==> src/rtl/mod_mult_cinv_pkg.sv <==
// Shared types and default channel constants for the inverse-constant modular multiplier.
package mod_mult_cinv_pkg;

  typedef enum logic [1:0] {
    IDLE = 2'd0,
    RUN  = 2'd1,
    DONE = 2'd2
  } state_t;

  localparam int unsigned DEF_DATA_WIDTH = 18;
  localparam int unsigned DEF_MODULUS    = 177147;
  localparam int unsigned DEF_CONST_INV  = 88574;
  localparam int unsigned DEF_IDX_W      = $clog2(DEF_DATA_WIDTH);

endpackage

==> src/rtl/mod_add_cond.sv <==
// Modular add of two reduced residues: one extra bit of headroom, then a single conditional subtract.
module mod_add_cond #(
  parameter int unsigned DATA_WIDTH = 18,
  parameter int unsigned MODULUS    = 177147
) (
  input  logic [DATA_WIDTH-1:0] a,
  input  logic [DATA_WIDTH-1:0] b,
  output logic [DATA_WIDTH-1:0] sum_c
);

  localparam int unsigned   XW    = DATA_WIDTH + 1;
  localparam logic [XW-1:0] MOD_X = XW'(MODULUS);

  logic [XW-1:0] raw;

  always_comb begin
    raw   = XW'(a) + XW'(b);
    sum_c = DATA_WIDTH'((raw >= MOD_X) ? (raw - MOD_X) : raw);
  end

endmodule

==> src/rtl/mod_mult_cinv_seq.sv <==
// Sequential OP_A * CONST_INV mod MODULUS by MSB-first double-and-add, one constant bit per cycle.
module mod_mult_cinv_seq
  import mod_mult_cinv_pkg::*;
#(
  parameter int unsigned DATA_WIDTH = DEF_DATA_WIDTH,
  parameter int unsigned MODULUS    = DEF_MODULUS,
  parameter int unsigned CONST_INV  = DEF_CONST_INV
) (
  input  logic                  clk,
  input  logic                  rst_n,
  input  logic                  in_valid,
  output logic                  in_ready,
  input  logic [DATA_WIDTH-1:0] OP_A,
  output logic                  out_valid,
  input  logic                  out_ready,
  output logic [DATA_WIDTH-1:0] result,
  output logic                  busy
);

  localparam int unsigned           IDX_W   = $clog2(DATA_WIDTH);
  localparam logic [DATA_WIDTH-1:0] MOD_D   = DATA_WIDTH'(MODULUS);
  localparam logic [DATA_WIDTH-1:0] CINV_D  = DATA_WIDTH'(CONST_INV);
  localparam logic [IDX_W-1:0]      IDX_TOP = IDX_W'(DATA_WIDTH - 1);

  // The single-subtract input reduction relies on MODULUS sitting in the top half of the range.
  if ((MODULUS <= (32'd1 << (DATA_WIDTH - 1))) || (MODULUS >= (32'd1 << DATA_WIDTH))) begin : g_bad_modulus
    $error("mod_mult_cinv_seq: MODULUS must satisfy 2^(DATA_WIDTH-1) < MODULUS < 2^DATA_WIDTH");
  end
  if (CONST_INV >= MODULUS) begin : g_bad_const_inv
    $error("mod_mult_cinv_seq: CONST_INV must be below MODULUS");
  end

  state_t                state, state_nx;
  logic [DATA_WIDTH-1:0] a_reg, a_nx;
  logic [DATA_WIDTH-1:0] acc, acc_nx;
  logic [DATA_WIDTH-1:0] result_nx;
  logic [IDX_W-1:0]      idx, idx_nx;
  logic [DATA_WIDTH-1:0] dbl, add_out, step;

  mod_add_cond #(.DATA_WIDTH(DATA_WIDTH), .MODULUS(MODULUS)) u_dbl (
    .a     (acc),
    .b     (acc),
    .sum_c (dbl)
  );

  mod_add_cond #(.DATA_WIDTH(DATA_WIDTH), .MODULUS(MODULUS)) u_add (
    .a     (dbl),
    .b     (a_reg),
    .sum_c (add_out)
  );

  assign step = CINV_D[idx] ? add_out : dbl;

  // Next-state and datapath update.
  always_comb begin
    state_nx  = state;
    a_nx      = a_reg;
    acc_nx    = acc;
    idx_nx    = idx;
    result_nx = result;
    unique case (state)
      IDLE: begin
        if (in_valid) begin
          a_nx     = (OP_A >= MOD_D) ? (OP_A - MOD_D) : OP_A;
          acc_nx   = '0;
          idx_nx   = IDX_TOP;
          state_nx = RUN;
        end
      end
      RUN: begin
        acc_nx = step;
        if (idx == '0) begin
          result_nx = step;
          state_nx  = DONE;
        end else begin
          idx_nx = idx - IDX_W'(1);
        end
      end
      DONE: begin
        if (out_ready) state_nx = IDLE;
      end
      default: state_nx = IDLE;
    endcase
  end

  // Handshake flags are registered from the next state so they never depend on inputs combinationally.
  always_ff @(posedge clk or negedge rst_n) begin
    if (!rst_n) begin
      state     <= IDLE;
      a_reg     <= '0;
      acc       <= '0;
      idx       <= '0;
      result    <= '0;
      in_ready  <= 1'b1;
      out_valid <= 1'b0;
      busy      <= 1'b0;
    end else begin
      state     <= state_nx;
      a_reg     <= a_nx;
      acc       <= acc_nx;
      idx       <= idx_nx;
      result    <= result_nx;
      in_ready  <= (state_nx == IDLE);
      out_valid <= (state_nx == DONE);
      busy      <= (state_nx != IDLE);
    end
  end

endmodule
==> config.mk <==
export PLATFORM = ihp-sg13g2
export DESIGN_NAME = mod_mult_cinv_seq
export DESIGN_NICKNAME = d
export VERILOG_FILES = /design/src/rtl/mod_mult_cinv_pkg.sv /design/src/rtl/mod_add_cond.sv /design/src/rtl/mod_mult_cinv_seq.sv
export SDC_FILE = /design/constraint.sdc
export NUM_CORES = 1
export LEC_CHECK = 0
export BUFFER_PORTS_ARGS = -buffer_cell sg13g2_buf_4
export CELL_PAD_IN_SITES_DETAIL_PLACEMENT = 2
export CELL_PAD_IN_SITES_GLOBAL_PLACEMENT = 2
export CORE_ASPECT_RATIO = 0.75
export CORE_MARGIN = 35
export CORE_UTILIZATION = 40
export DETAILED_ROUTE_END_ITERATION = 10
export PLACE_DENSITY = 0.83
export RECOVER_POWER = 25
export SLEW_MARGIN = 15
export SYNTH_ARGS = -nofsm -noshare
export SYNTH_HDL_FRONTEND = slang
export SYNTH_SLANG_ARGS = --single-unit
==> constraint.sdc <==
create_clock -name clk -period 4.1 [get_ports clk]
set_input_delay 0 -clock clk [delete_from_list [all_inputs] [get_ports clk]]
set_output_delay 0 -clock clk [all_outputs]
set_load 0.02 [all_outputs]
==> ihp-sg13g2_excerpts/config.mk <==
# Some lines of ihp-sg13g2/config.mk
# A value set with ?= is a default, which the design's own settings replace.
export DONT_USE_CELLS += \
sg13g2_lgcp_1 \
sg13g2_sighold \
sg13g2_slgcp_1 \
sg13g2_dfrbp_2
export MIN_ROUTING_LAYER    ?= Metal2
export MAX_ROUTING_LAYER    ?= Metal5
==> ihp-sg13g2_excerpts/tech.lef <==
# Some lines of ihp-sg13g2/lef/sg13g2_tech.lef
LAYER Metal1
  TYPE ROUTING ;
  DIRECTION HORIZONTAL ;
  PITCH 0.42 ;
  WIDTH 0.16 ;
END Metal1
LAYER Metal2
  TYPE ROUTING ;
  DIRECTION VERTICAL ;
  PITCH 0.48 ;
  WIDTH 0.20 ;
END Metal2
LAYER Metal3
  TYPE ROUTING ;
  DIRECTION HORIZONTAL ;
  PITCH 0.42 ;
  WIDTH 0.20 ;
END Metal3
LAYER Metal4
  TYPE ROUTING ;
  DIRECTION VERTICAL ;
  PITCH 0.48 ;
  WIDTH 0.20 ;
END Metal4
LAYER Metal5
  TYPE ROUTING ;
  DIRECTION HORIZONTAL ;
  PITCH 0.42 ;
  WIDTH 0.20 ;
END Metal5
# Some lines of ihp-sg13g2/lef/sg13g2_stdcell.lef
SITE CoreSite
  CLASS CORE ;
  SIZE 0.48 BY 3.78 ;
END CoreSite
==> ihp-sg13g2_excerpts/setRC.tcl <==
# Some lines of ihp-sg13g2/setRC.tcl
# Resistance in kohm and capacitance in pF, per um of wire. Final timing uses extracted values instead.
set_layer_rc -layer Metal2 -resistance 2.53519E-03 -capacitance 1.69121E-04
set_layer_rc -layer Metal3 -resistance 1.54329E-03 -capacitance 1.82832E-04
set_layer_rc -layer Metal4 -resistance 6.31424E-04 -capacitance 1.66454E-04
set_layer_rc -layer Metal5 -resistance 6.84051E-04 -capacitance 8.57431E-05
set_wire_rc -signal -resistance 2.07259E-03 -capacitance 1.73072E-04
set_wire_rc -clock -resistance 2.48603E-03 -capacitance 1.44812E-04
==> ihp-sg13g2_excerpts/cells.lib <==
/* Excerpt of the cell library that the flow read, with its values unchanged. Cells: for some kinds
   of gate, the type with the most instances after synthesis (run 1). Some cells of the worst setup
   path after synthesis (run 1) are included. Delay tables are given for some arcs of that path, cut
   to the rows and columns near its slews and loads. Where several tables fit an arc's edges, the
   slowest sets its delay; tables that set no delay on this path are left out. Everything else is
   left out. */
/* ihp-sg13g2/lib/sg13g2_stdcell_typ_1p20V_25C.lib */
library (sg13g2_stdcell_typ_1p20V_25C) {
  delay_model : table_lookup;
  capacitive_load_unit (1,pf);
  leakage_power_unit : "1pW";
  time_unit : "1ns";
  voltage_unit : "1V";
  input_threshold_pct_fall : 50;
  input_threshold_pct_rise : 50;
  nom_temperature : 25;
  nom_voltage : 1.2;
  output_threshold_pct_fall : 50;
  output_threshold_pct_rise : 50;
  slew_lower_threshold_pct_fall : 20;
  slew_lower_threshold_pct_rise : 20;
  slew_upper_threshold_pct_fall : 80;
  slew_upper_threshold_pct_rise : 80;
  operating_conditions (sg13g2_stdcell_typ_1p20V_25C) {
    process : 1;
    temperature : 25;
    voltage : 1.2;
  }
  lu_table_template (TIMING_DELAY_7x7ds1) {
    variable_1 : input_net_transition;
    variable_2 : total_output_net_capacitance;
  }
  cell (sg13g2_a221oi_1) {
    area : 14.5152;
    pin (Y) {
      direction : "output";
      function : "!((A1*A2)+(B1*B2)+C1)";
      timing () {
        related_pin : "A2";
        timing_sense : negative_unate;
        timing_type : combinational;
        when : "(A1 * !B1 * !B2 * !C1)";
        cell_fall (TIMING_DELAY_7x7ds1) {
          index_1 ("0.0186, 0.0966, 0.174");
          index_2 ("0.001, 0.0234");
          values ( \
            "0.0552026, 0.155315", \
            "0.0883934, 0.192661", \
            "0.112074, 0.226075" \
          );
        }
      }
    }
    pin (A1) {
      direction : "input";
      capacitance : 0.00296655;
      rise_capacitance : 0.00294125;
      fall_capacitance : 0.00299185;
    }
    pin (A2) {
      direction : "input";
      capacitance : 0.00300247;
      rise_capacitance : 0.00305076;
      fall_capacitance : 0.00295419;
    }
    pin (B1) {
      direction : "input";
      capacitance : 0.00292453;
      rise_capacitance : 0.00291621;
      fall_capacitance : 0.00293285;
    }
    pin (B2) {
      direction : "input";
      capacitance : 0.00302059;
      rise_capacitance : 0.00308525;
      fall_capacitance : 0.00295594;
    }
    pin (C1) {
      direction : "input";
      capacitance : 0.0028559;
      rise_capacitance : 0.00293337;
      fall_capacitance : 0.00277843;
    }
  }
  cell (sg13g2_buf_1) {
    area : 7.2576;
    cell_leakage_power : 110.317;
    pin (X) {
      direction : "output";
      function : "A";
    }
    pin (A) {
      direction : "input";
      capacitance : 0.00226339;
      rise_capacitance : 0.00229273;
      fall_capacitance : 0.00223405;
    }
  }
  cell (sg13g2_buf_2) {
    area : 9.072;
    pin (X) {
      direction : "output";
      function : "A";
      timing () {
        related_pin : "A";
        timing_sense : positive_unate;
        timing_type : combinational;
        cell_rise (TIMING_DELAY_7x7ds1) {
          index_1 ("0.0186, 0.0966, 0.174, 0.3294");
          index_2 ("0.001, 0.0468, 0.078");
          values ( \
            "0.0560683, 0.126202, 0.169967", \
            "0.0935084, 0.164723, 0.20844", \
            "0.117733, 0.190429, 0.234213", \
            "0.152792, 0.229717, 0.272788" \
          );
        }
      }
    }
    pin (A) {
      direction : "input";
      capacitance : 0.00261926;
      rise_capacitance : 0.002663;
      fall_capacitance : 0.00257552;
    }
  }
  cell (sg13g2_dfrbpq_1) {
    area : 48.9888;
    cell_leakage_power : 510.516;
    pin (Q) {
      direction : "output";
      function : "IQ";
      timing () {
        related_pin : "CLK";
        timing_sense : non_unate;
        timing_type : rising_edge;
        cell_rise (TIMING_DELAY_7x7ds1) {
          index_1 ("0.0186, 0.0966");
          index_2 ("0.001, 0.0234, 0.039");
          values ( \
            "0.156312, 0.221556, 0.264872", \
            "0.193883, 0.259702, 0.303134" \
          );
        }
      }
    }
    pin (CLK) {
      direction : "input";
      capacitance : 0.00276968;
      rise_capacitance : 0.00296935;
      fall_capacitance : 0.00253673;
    }
    pin (D) {
      direction : "input";
      capacitance : 0.00141962;
      rise_capacitance : 0.00140953;
      fall_capacitance : 0.00142972;
    }
    pin (RESET_B) {
      direction : "input";
      capacitance : 0.00508666;
      rise_capacitance : 0.00509659;
      fall_capacitance : 0.00507838;
    }
    ff (IQ,IQN) {
      clear : "RESET_B'";
      clocked_on : "CLK";
      next_state : "D";
    }
  }
  cell (sg13g2_mux2_1) {
    area : 18.144;
    pin (X) {
      direction : "output";
      function : "(!S*A0)+(S*A1)";
      timing () {
        related_pin : "S";
        timing_sense : negative_unate;
        timing_type : combinational;
        when : "(A0 * !A1)";
        cell_fall (TIMING_DELAY_7x7ds1) {
          index_1 ("0.0186, 0.0966, 0.174");
          index_2 ("0.001, 0.0234");
          values ( \
            "0.138607, 0.204684", \
            "0.171992, 0.237997", \
            "0.193266, 0.259153" \
          );
        }
      }
    }
    pin (A0) {
      direction : "input";
      capacitance : 0.00278055;
      rise_capacitance : 0.00282301;
      fall_capacitance : 0.00273808;
    }
    pin (A1) {
      direction : "input";
      capacitance : 0.00288461;
      rise_capacitance : 0.0029269;
      fall_capacitance : 0.00284232;
    }
    pin (S) {
      direction : "input";
      capacitance : 0.00505031;
      rise_capacitance : 0.00509659;
      fall_capacitance : 0.00500403;
    }
  }
  cell (sg13g2_nand2_1) {
    area : 7.2576;
    cell_leakage_power : 81.2456;
    pin (Y) {
      direction : "output";
      function : "!(A*B)";
    }
    pin (A) {
      direction : "input";
      capacitance : 0.00288593;
      rise_capacitance : 0.00292764;
      fall_capacitance : 0.00284422;
    }
    pin (B) {
      direction : "input";
      capacitance : 0.00297812;
      rise_capacitance : 0.00309603;
      fall_capacitance : 0.0028602;
    }
  }
  cell (sg13g2_nor2_1) {
    area : 7.2576;
    cell_leakage_power : 82.9235;
    pin (Y) {
      direction : "output";
      function : "!(A+B)";
    }
    pin (A) {
      direction : "input";
      capacitance : 0.00304068;
      rise_capacitance : 0.00301218;
      fall_capacitance : 0.00306918;
    }
    pin (B) {
      direction : "input";
      capacitance : 0.00291906;
      rise_capacitance : 0.00299277;
      fall_capacitance : 0.00284534;
    }
  }
  cell (sg13g2_o21ai_1) {
    area : 9.072;
    cell_leakage_power : 126.64;
    pin (Y) {
      direction : "output";
      function : "!((A1+A2)*B1)";
    }
    pin (A1) {
      direction : "input";
      capacitance : 0.00337155;
      rise_capacitance : 0.00346418;
      fall_capacitance : 0.00327892;
    }
    pin (A2) {
      direction : "input";
      capacitance : 0.0033406;
      rise_capacitance : 0.00352754;
      fall_capacitance : 0.00315366;
    }
    pin (B1) {
      direction : "input";
      capacitance : 0.00320963;
      rise_capacitance : 0.00329962;
      fall_capacitance : 0.00311964;
    }
  }
}
[Use of the excerpt's cells after synthesis (run 1)]
Instances and area
  o21ai_1: number 97, total area 880.0 um^2
  nand2_1: number 88, total area 638.7 um^2
  dfrbpq_1: number 63, total area 3086.3 um^2
  nor2_1: number 63, total area 457.2 um^2
  buf_1: number 51, total area 370.1 um^2
  a221oi_1: number 25, total area 362.9 um^2
  mux2_1: number 17, total area 308.4 um^2
  buf_2: number 14, total area 127.0 um^2
  types not in the excerpt (30): number 423, total area 4767.3 um^2
  total: number 841, total area 10998.0 um^2

[Cell delays on the worst setup path before layout (run 1)]
No wires, ideal clock.
Launch
  path kind: reg-to-reg
  launch clock arrival: 0.0000 ns
Arcs
  dfrbpq_1: arc CLK to Q, edge in and out rise to rise, input slew 0.0000 ns, fanout 1, load 0.0173 pF, arc delay 0.1948 ns, arrival at the output 0.1948 ns
  buf_16: arc A to X, edge in and out rise to rise, input slew 0.0798 ns, fanout 10, load 0.0318 pF, arc delay 0.0917 ns, arrival at the output 0.2866 ns
  and4_1: arc D to X, edge in and out rise to rise, input slew 0.0247 ns, fanout 1, load 0.0027 pF, arc delay 0.1480 ns, arrival at the output 0.4346 ns
  buf_2: arc A to X, edge in and out rise to rise, input slew 0.0377 ns, fanout 4, load 0.0147 pF, arc delay 0.0862 ns, arrival at the output 0.5208 ns
  nand2_2: arc A to Y, edge in and out rise to fall, input slew 0.0422 ns, fanout 6, load 0.0178 pF, arc delay 0.0732 ns, arrival at the output 0.5940 ns
  a221oi_1: arc B1 to Y, edge in and out fall to rise, input slew 0.0681 ns, fanout 1, load 0.0027 pF, arc delay 0.1274 ns, arrival at the output 0.7214 ns
  buf_2: arc A to X, edge in and out rise to rise, input slew 0.1046 ns, fanout 7, load 0.0229 pF, arc delay 0.1301 ns, arrival at the output 0.8516 ns
  mux2_1: arc S to X, edge in and out rise to fall, input slew 0.0599 ns, fanout 1, load 0.0029 pF, arc delay 0.1619 ns, arrival at the output 1.0135 ns
  a22oi_1: arc B1 to Y, edge in and out fall to rise, input slew 0.0363 ns, fanout 3, load 0.0092 pF, arc delay 0.1125 ns, arrival at the output 1.1260 ns
  a221oi_1: arc A2 to Y, edge in and out rise to fall, input slew 0.1173 ns, fanout 3, load 0.0109 pF, arc delay 0.1419 ns, arrival at the output 1.2679 ns
  nor4_2: arc A to Y, edge in and out fall to rise, input slew 0.1161 ns, fanout 5, load 0.0164 pF, arc delay 0.2335 ns, arrival at the output 1.5013 ns
  o21ai_1: arc A1 to Y, edge in and out rise to fall, input slew 0.2019 ns, fanout 1, load 0.0036 pF, arc delay 0.1075 ns, arrival at the output 1.6088 ns
  (+2 left out)
  a221oi_1: arc C1 to Y, edge in and out rise to fall, input slew 0.0917 ns, fanout 1, load 0.0055 pF, arc delay 0.0630 ns, arrival at the output 1.8984 ns
  a21oi_2: arc B1 to Y, edge in and out fall to rise, input slew 0.0860 ns, fanout 5, load 0.0209 pF, arc delay 0.1257 ns, arrival at the output 2.0241 ns
  o21ai_1: arc A1 to Y, edge in and out rise to fall, input slew 0.1188 ns, fanout 1, load 0.0030 pF, arc delay 0.0873 ns, arrival at the output 2.1114 ns
  a221oi_1: arc B2 to Y, edge in and out fall to rise, input slew 0.0538 ns, fanout 1, load 0.0027 pF, arc delay 0.1353 ns, arrival at the output 2.2467 ns
  buf_2: arc A to X, edge in and out rise to rise, input slew 0.1046 ns, fanout 4, load 0.0162 pF, arc delay 0.1197 ns, arrival at the output 2.3664 ns
  o21ai_1: arc A1 to Y, edge in and out rise to fall, input slew 0.0474 ns, fanout 1, load 0.0036 pF, arc delay 0.0674 ns, arrival at the output 2.4338 ns
  buf_4: arc A to X, edge in and out fall to fall, input slew 0.0439 ns, fanout 5, load 0.0266 pF, arc delay 0.0924 ns, arrival at the output 2.5263 ns
  buf_16: arc A to X, edge in and out fall to fall, input slew 0.0358 ns, fanout 10, load 0.0325 pF, arc delay 0.0769 ns, arrival at the output 2.6032 ns
  or4_2: arc C to X, edge in and out fall to fall, input slew 0.0226 ns, fanout 3, load 0.0133 pF, arc delay 0.2413 ns, arrival at the output 2.8445 ns
  xor2_1: arc B to X, edge in and out fall to fall, input slew 0.0694 ns, fanout 1, load 0.0032 pF, arc delay 0.1073 ns, arrival at the output 2.9518 ns
  o21ai_1: arc A2 to Y, edge in and out fall to rise, input slew 0.0544 ns, fanout 2, load 0.0071 pF, arc delay 0.1154 ns, arrival at the output 3.0672 ns
  o21ai_1: arc A2 to Y, edge in and out rise to fall, input slew 0.1098 ns, fanout 1, load 0.0014 pF, arc delay 0.0668 ns, arrival at the output 3.1340 ns
End of the path
  arrival time: 3.1340 ns
  data required time: 3.9736 ns
  setup slack: 0.8396 ns

==> qor.txt, run 1 <==
Hpwl dp: 26200 um
Worst-Skew Late Latency: 290 ps
Sequential cell area: 0.00309 mm2
Area occupied by multi-input gates: 0.00683 mm2
DP Area: 0.0114 mm2
Clk buf depth: 2
Area growth, synth to finish: 14.6%
Initial antenna violation count: 0
Die Width: 261 um
Max-cap violation count: 0
Critical path cell sequence: buf_1, nand4_1, o21ai_1, buf_1, nand3_1, a221oi_1, or3_1, a221oi_1, nor4_2, buf_2, buf_1, o21ai_1, xor2_1, a21oi_2, a21oi_2, nor4_1, a221oi_1, buf_2, o21ai_1, buf_1, or4_1, nand3_1, mux4_1, nand2_1
Pins over their fanout limit: 1
Min cycle time layout: 4050 ps
Most common cell after layout, fill and taps aside: buf_1
Net Count, Synth: 863
Gpl congestion: 0.500
Syn Area/Cell: 13.1 um2
Crit path launch type: register
Worst-path clk slew: 30 ps
Nets: 985
FP Rows: 37
Final worst-path cycle share: 98.7%
Fin. Hold Viols: 0
Gr usage total: 7.74%
First-pass GRT wire length: 51000 um
Input/output buffers: 42
Sequential fraction of the synthesis area: 28.1%
Final non-filler cell area: 0.0126 mm2
Area of the core: 0.0267 mm2
Relative max-transition margin: 85.2%
Mapped cell area: 0.0110 mm2
WP data arrival: 4220 ps
Final Setup Violations: 0
Most frequent cells in the layout: 131 x buf_1, 97 x o21ai_1, 88 x nand2_1
Slowest cell on crit path: a221oi_1
DR WL/cell: 35.7 um
Critical path class: reg2reg
Routed WL: 34300 um
Fmax: 0.247 GHz
I/O pin count: 43
Via Count: 6759
Final Max Tran Viols: 0
Drt first pass iters: 5
Fillers: 1806
CP max stage delay: 260 ps
Most used cell, CP: buf_1
Synth cell types: 38
Worst Skew: 8.06 ps
CTS tree: done
Antenna-violating nets left: 0
Number of global-route vias before repair: 6941
TNS Setup: 0 ps
CTS H-tree lvls: 4
Crit. End Element: register
Failing checks: max-fanout violations
Grt total ovfl: 0
Post-synth top area cell: dfrbpq_1
Initial core utilization: 41.2%
Clock sinks: 63
Die height: 214 um
Share of layout cells above drive strength 1: 7.69%
Seq cells post-synth: 63
Yosys warning total: 1
Critical Path RT: 4270 ps
Main area contributors after synthesis: dfrbpq_1 28%, o21ai_1 8.0%, nand2_1 5.8%
Largest net degree at the start of global routing: 17
Tap Count: 0
ANT cells: 0
Status: finished with violations
Vias per cell: 7.03
Die area: 0.0559 mm2
Num CTS Buffers: 17
Worst R2R Setup Slack: 50 ps
DR iter-0 viols: 476
Root buffer cell: buf_8
DRC viols: 0
Critical path fanouts, max: 5
Hold/Removal Path Class: in2reg
Yosys top cell area share: 28.1%
Synthesized instance count: 841
Worst-Margin Slew: 372 ps
kinds of logic after synthesis:
logic type,Yosys count,share of synthesized area (%)
DFF,63,28.1
buffers and inverters,122,9.96
and+or+nand+nor,355,29.5
AOI/OAI and AO/OA,220,20.8
xor gates and xnor gates,62,8.18
muxes,19,3.50
Yosys cell counts:
library cell,number
a22oi_1,24
nand4_1,10
nor2_2,2
or2_2,1
a21o_1,24
buf_4,11
or4_2,1
nand2_1,88
and3_1,11
a21oi_2,4
nand2_2,2
o21ai_1,97
nand2b_1,20
mux2_1,17
nor3_1,30
or4_1,6
a21oi_1,46
nor2b_1,14
buf_16,2
buf_1,51
buf_2,14
or3_1,9
nor4_1,14
nor4_2,4
mux4_1,2
nand3b_1,8
a221oi_1,25
and2_1,14
inv_1,38
nor2_1,63
nand3_1,36
or2_1,13
and4_1,5
buf_8,6
nor3_2,4
xor2_1,19
xnor2_1,43
dfrbpq_1,63
path summary, 6_finish.rpt:
path | depth (start not counted) | startpoint | to
worst max register to register | 24 | acc[3]$_DFFE_PN0P_ | acc[13]$_DFFE_PN0P_
worst max-delay path | 24 | acc[3]$_DFFE_PN0P_ | acc[13]$_DFFE_PN0P_
worst min-delay path | 4 | OP_A[0] | a_reg[2]$_DFFE_PN0P_
max in group asynchronous | 6 | rst_n | a_reg[6]$_DFFE_PN0P_
min in group asynchronous | 2 | rst_n | busy$_DFF_PN0_
worst min register to register | 2 | result[6]$_DFFE_PN0P_ | result[6]$_DFFE_PN0P_
what timing repair did:
action,4_1_cts,5_1_grt
endpoints found under the setup margin,19,21
cloned,0,0
hold buffers,22,0
pin swaps,2,20
setup buffers,2,29
hold endpoints to repair,24,0
gates resized for setup,0,8
critical path, delay by kind of cell (launching register included):
kind            cells  cell delay (ps)
compound gates      8             1250
xor+xnor            1              150
buf+inv             6              900
flops               1              220
mux                 1              230
simple gates        8             1160
area by class of cell:
class / instances / area share, %
clock inverter: 1 / 0.0432
sequential: 63 / 24.5
inverter: 38 / 1.64
multi-input combinational: 656 / 54.2
clock buffer: 17 / 5.94
timing repair buffer: 187 / 13.7
metrics by stage:
step	hold WS, ps	setup slack (ps)	util, %	instances
floorplan	94.2	840	-	841
global placement	172	30.8	42.6	891
detailed placement	175	-172	42.6	891
CTS	8.38	0.487	46.9	933
global route	39.0	-112	47.2	962
finish	15.1	52.8	47.2	962
per-layer routing:
metal / track usage (%) / vias to the layer above / routed length [um]
Metal1: - / 3232 / -
Metal5: 0.0549 / - / 69
Metal4: 0.253 / 2 / 1230
Metal3: 13.4 / 214 / 16500
Metal2: 17.7 / 3311 / 16600
Power of run 1 is not shown: default switching activity piles up to over one toggle a cycle in this logic, so the estimate is an artifact.
==> run 2, diff against run 1 <==
--- a/config.mk
+++ b/config.mk
@@ -17,4 +17,5 @@
 export SLEW_MARGIN = 15
 export SYNTH_ARGS = -nofsm -noshare
 export SYNTH_HDL_FRONTEND = slang
+export SYNTH_HIERARCHICAL = 1
 export SYNTH_SLANG_ARGS = --single-unit
==> run 2 against run 1 <==
- the flow now stops in global routing (5_1_grt)
- synthesized cell count increased by 25%
- area after synthesis increased by 22%
==> qor.txt, run 2 <==
Num CTS Buffers: 17 (unchanged)
Synthesized instance count: 1051 (was 841)
Placed Cells: 1361 (was 891)
Post-synth top area cell: dfrbpq_1 (unchanged)
Status: did not finish (was finished with violations)
Net Count, Synth: 1073 (was 863)
GR repair worst EP: acc[13]$_DFFE_PN0P_/D
CTS H-tree lvls: 4 (unchanged)
I/O pin count: 43 (unchanged)
Clock sinks: 63 (unchanged)
Die Width: 281 um (was 261 um)
Last stage: global routing (5_1_grt)
Worst-path end type: register data pin
Gpl congestion: 0.480 (was 0.500)
Root buffer cell: buf_8 (unchanged)
First error: [ERROR DPL-0033] detailed placement checks failed during check placement.
Ys flop type: dfrbpq_1 (unchanged)
Seq cells post-synth: 63 (unchanged)
Yosys warning total: 5 (was 1)
Input/output buffers: 42 (unchanged)
Largest net degree at the start of global routing: 17
Synth cell types: 36 (was 38)
Die height: 228 um (was 214 um)
Initial core utilization: 40.9% (was 41.2%)
Initial antenna violation count: 0
FP Rows: 41 (was 37)
Main area contributors after synthesis: dfrbpq_1 23%, mux2_1 7.5%, o21ai_1 6.9% (was dfrbpq_1 28%, o21ai_1 8.0%, nand2_1 5.8%)
Mapped cell area: 0.0134 mm2 (was 0.0110 mm2)
Hpwl dp: 36500 um (was 26200 um)
Sequential fraction of the synthesis area: 23.1% (was 28.1%)
Commonest cells post-synth: 101 x o21ai_1, 81 x nor2_1, 78 x nand2_1 (was 97 x o21ai_1, 88 x nand2_1, 63 x dfrbpq_1, 63 x nor2_1, 51 x buf_1)
Clk buf depth: 2 (unchanged)
Yosys top cell area share: 23.1% (was 28.1%)
DP Area: 0.0160 mm2 (was 0.0114 mm2)
Top-count cell post-synth: o21ai_1 (unchanged)
Syn Area/Cell: 12.7 um2 (was 13.1 um2)
## run 2: cell types whose count changed after synthesis, moves of 7 or more
cell      before  now
or2_1         13   28
mux2_1        17   55
nand4_1       10   25
nor2_1        63   81
and3_1        11   29
xnor2_1       43   53
nand2_1       88   78
a22oi_1       24   36
and2_1        14   30
inv_1         38   68
xor2_1        19   38
nand3b_1       8   15
## run 2: kinds of logic after synthesis
group | Yosys count | share of synthesized area (%)
muxes | 55 | 7.46
AOI/OAI and AO/OA | 236 | 18.2
buffers and inverters | 153 | 9.00
xor gates and xnor gates | 91 | 9.88
DFF | 63 | 23.1
and+or+nand+nor | 453 | 32.4
## run 2: timing repair
item | in CTS
pin swaps | 61
hold buffers | 23
gates resized for setup | 54
hold endpoints to repair | 23
setup endpoints to repair | 36
setup buffers | 120
## run 2: metrics by stage
step | util (%) | worst slack [ps] | hold WS (ps)
CTS | 56.2 | -1630 | 4.16
detailed placement | 49.0 | -1970 | 175
global placement | 49.0 | -1340 | 161
floorplan | - | -951 | 81.7
==> run 3, diff against run 2 <==
--- a/config.mk
+++ b/config.mk
@@ -6,13 +6,10 @@
 export NUM_CORES = 1
 export LEC_CHECK = 0
 export BUFFER_PORTS_ARGS = -buffer_cell sg13g2_buf_4
-export CELL_PAD_IN_SITES_DETAIL_PLACEMENT = 2
-export CELL_PAD_IN_SITES_GLOBAL_PLACEMENT = 2
-export CORE_ASPECT_RATIO = 0.75
 export CORE_MARGIN = 35
-export CORE_UTILIZATION = 40
+export CORE_UTILIZATION = 27
 export DETAILED_ROUTE_END_ITERATION = 10
-export PLACE_DENSITY = 0.83
+export PLACE_DENSITY_LB_ADDON = 0.15
 export RECOVER_POWER = 25
 export SLEW_MARGIN = 15
 export SYNTH_ARGS = -nofsm -noshare
==> run 3 against run 2 <==
- the flow now finishes, with violations (max-fanout violations, negative setup slack)
- area after synthesis unchanged
- synthesized cell count unchanged
==> qor.txt, run 3 <==
Min cycle time layout: 5550 ps
Ys flop type: dfrbpq_1 (unchanged)
Yosys top cell area share: 23.1% (unchanged)
DR iter-0 viols: 302
Reg-to-Reg End: acc[8]$_DFFE_PN0P_
Via Count: 8630
Pins over their fanout limit: 1
CTS tree: done
WP data arrival: 5730 ps
Root buffer cell: buf_8 (unchanged)
Failing checks: max-fanout violations, negative setup slack
Die area: 0.0856 mm2
Fin. Hold Viols: 0
Worst-path clk slew: 30 ps
Worst R2R Start: acc[0]$_DFFE_PN0P_
Post-Route Utilization: 37.5%
Gr usage total: 5.20%
Worst-Margin Slew: 508 ps
Critical path fanouts, max: 8
Worst-Skew Late Latency: 310 ps
Gpl congestion: 0.492 (was 0.480)
Status: finished with violations (was did not finish)
DR WL/cell: 22.1 um
Final WS setup: -1450 ps
I/O pin count: 43 (unchanged)
Clk buf depth: 2 (unchanged)
Nets: 1547
GR Util Metal2: 12.1%
Hold/Removal Path Class: in2reg
Net Count, Synth: 1073 (unchanged)
Share of layout cells above drive strength 1: 10.8%
First-pass GRT wire length: 53500 um
Largest net degree at the start of global routing: 17
Main area contributors after synthesis: dfrbpq_1 23%, mux2_1 7.5%, o21ai_1 6.9% (unchanged)
Die height: 293 um (was 228 um)
Relative max-transition margin: 79.7%
Worst Skew: 18.2 ps
FP Rows: 58 (was 41)
Crit path launch type: register
Mapped cell area: 0.0134 mm2 (unchanged)
Synthesized instance count: 1051 (unchanged)
DP Area: 0.0160 mm2 (about the same)
Gr busiest metal: Metal2
Num CTS Buffers: 17 (unchanged)
Most common cell after layout, fill and taps aside: buf_1
Critical path class: reg2reg
Syn Area/Cell: 12.7 um2 (unchanged)
Die Width: 293 um (was 281 um)
Crit. End Element: register
Most used cell, CP: buf_1
ANT cells: 0
Number of global-route vias before repair: 8704
Routed WL: 33900 um
Hold slack final: 23.2 ps
Final Setup Violations: 36
CP max stage delay: 230 ps
Worst R2R Setup Slack: -1450 ps
Endpoint with the worst hold slack: a_reg[1]$_DFFE_PN0P_
Synth cell types: 36 (unchanged)
Input/output buffers: 42 (unchanged)
Slowest cell on crit path: or4_1
Vias per cell: 5.61
DRC viols: 0
Final worst-path cycle share: 135%
Yosys warning total: 5 (unchanged)
GRT Metal4 Usage: 0.278%
Post-synth top area cell: dfrbpq_1 (unchanged)
Area of the core: 0.0487 mm2
Hpwl dp: 26400 um (was 36500 um)
Final non-filler cell area: 0.0183 mm2
Hold Path Cell Cnt: 3
Initial core utilization: 27.4% (was 40.9%)
Critical Path RT: 4280 ps
Hold wc startpoint: OP_A[1]
Metal3 Use GR: 8.76%
Final Max Tran Viols: 0
CTS H-tree lvls: 4 (unchanged)
Most frequent cells in the layout: 431 x buf_1, 101 x o21ai_1, 79 x nor2_1
Sequential fraction of the synthesis area: 23.1% (unchanged)
Clock sinks: 63 (unchanged)
RSZ-0062 raised after global routing: true
Tap Count: 0
Max-cap violation count: 0
Top-count cell post-synth: o21ai_1 (unchanged)
Grt total ovfl: 0
Antenna-violating nets left: 0
Seq cells post-synth: 63 (unchanged)
Area growth, synth to finish: 36.8%
Fmax: 0.180 GHz
Drt first pass iters: 5
Initial antenna violation count: 0
R2R cell count: 49
Commonest cells post-synth: 101 x o21ai_1, 81 x nor2_1, 78 x nand2_1 (unchanged)
[run 3: cell counts after synthesis]
No cell type changed its count.
[run 3: cell type report]
cell class	instances	area [um2]
Timing Repair Buffer	540	4780
Multi-Input combinational cell	835	9190
Inverter	68	372
Sequential cell	63	3090
Clock buffer	31	851
Clock inverter	1	5.44
Fill cell	3210	30400
[run 3: cell families after synthesis]
kind of cell	Yosys count	synth area share [%]
DFF	63	23.1
and+or+nand+nor	453	32.4
buffers and inverters	153	9.00
muxes	55	7.46
AOI/OAI and AO/OA	236	18.2
xor gates and xnor gates	91	9.88
[run 3: per-layer routing]
metal / vias to the layer above / wire [um] / share of wire (%)
Metal2: 3794 / 17500 / 52
Metal4: 2 / 965 / 2.8
Metal3: 144 / 15500 / 46
Metal5: - / 1 / 0.0029
Metal1: 4690 / - / -
[run 3: timing repair]
action	in CTS	in global routing
hold buffers	22	0
pin swaps	35	64
endpoints found under the hold margin	22	0
setup buffers	97	37
setup endpoints to repair	36	36
gates resized for setup	8	28
cloned	0	0
[run 3: per-stage QoR]
stage                     setup TNS (ps)  setup WS (ps)  cells
final                             -49480          -1450   1538
after global routing              -67710          -1980   1538
after CTS                         -43280          -1280   1511
after detailed placement          -48880          -1420   1360
after global placement            -47820          -1390   1360
after floorplan                   -30530           -951   1051
[run 3: critical path: cells and delay by family (launching register included)]
family | cells | cell delay, ps
and+or+nand+nor | 14 | 1640
buffers and inverters | 20 | 1880
AOI/OAI and AO/OA | 12 | 1380
xor gates and xnor gates | 2 | 210
muxes | 1 | 150
DFF | 1 | 190
[run 3: how the worst max path moves through the flow]
stage	startpoint	to	depth (start not counted)
final	acc[0]$_DFFE_PN0P_	acc[8]$_DFFE_PN0P_	49
after global routing	acc[0]$_DFFE_PN0P_	acc[6]$_DFFE_PN0P_	48
after CTS	acc[0]$_DFFE_PN0P_	result[6]$_DFFE_PN0P_	38
after detailed placement	acc[0]$_DFFE_PN0P_	result[1]$_DFFE_PN0P_	38
after global placement	acc[0]$_DFFE_PN0P_	acc[1]$_DFFE_PN0P_	39
after floorplan	acc[0]$_DFFE_PN0P_	result[2]$_DFFE_PN0P_	40
Power of run 3 is left out for the same reason.
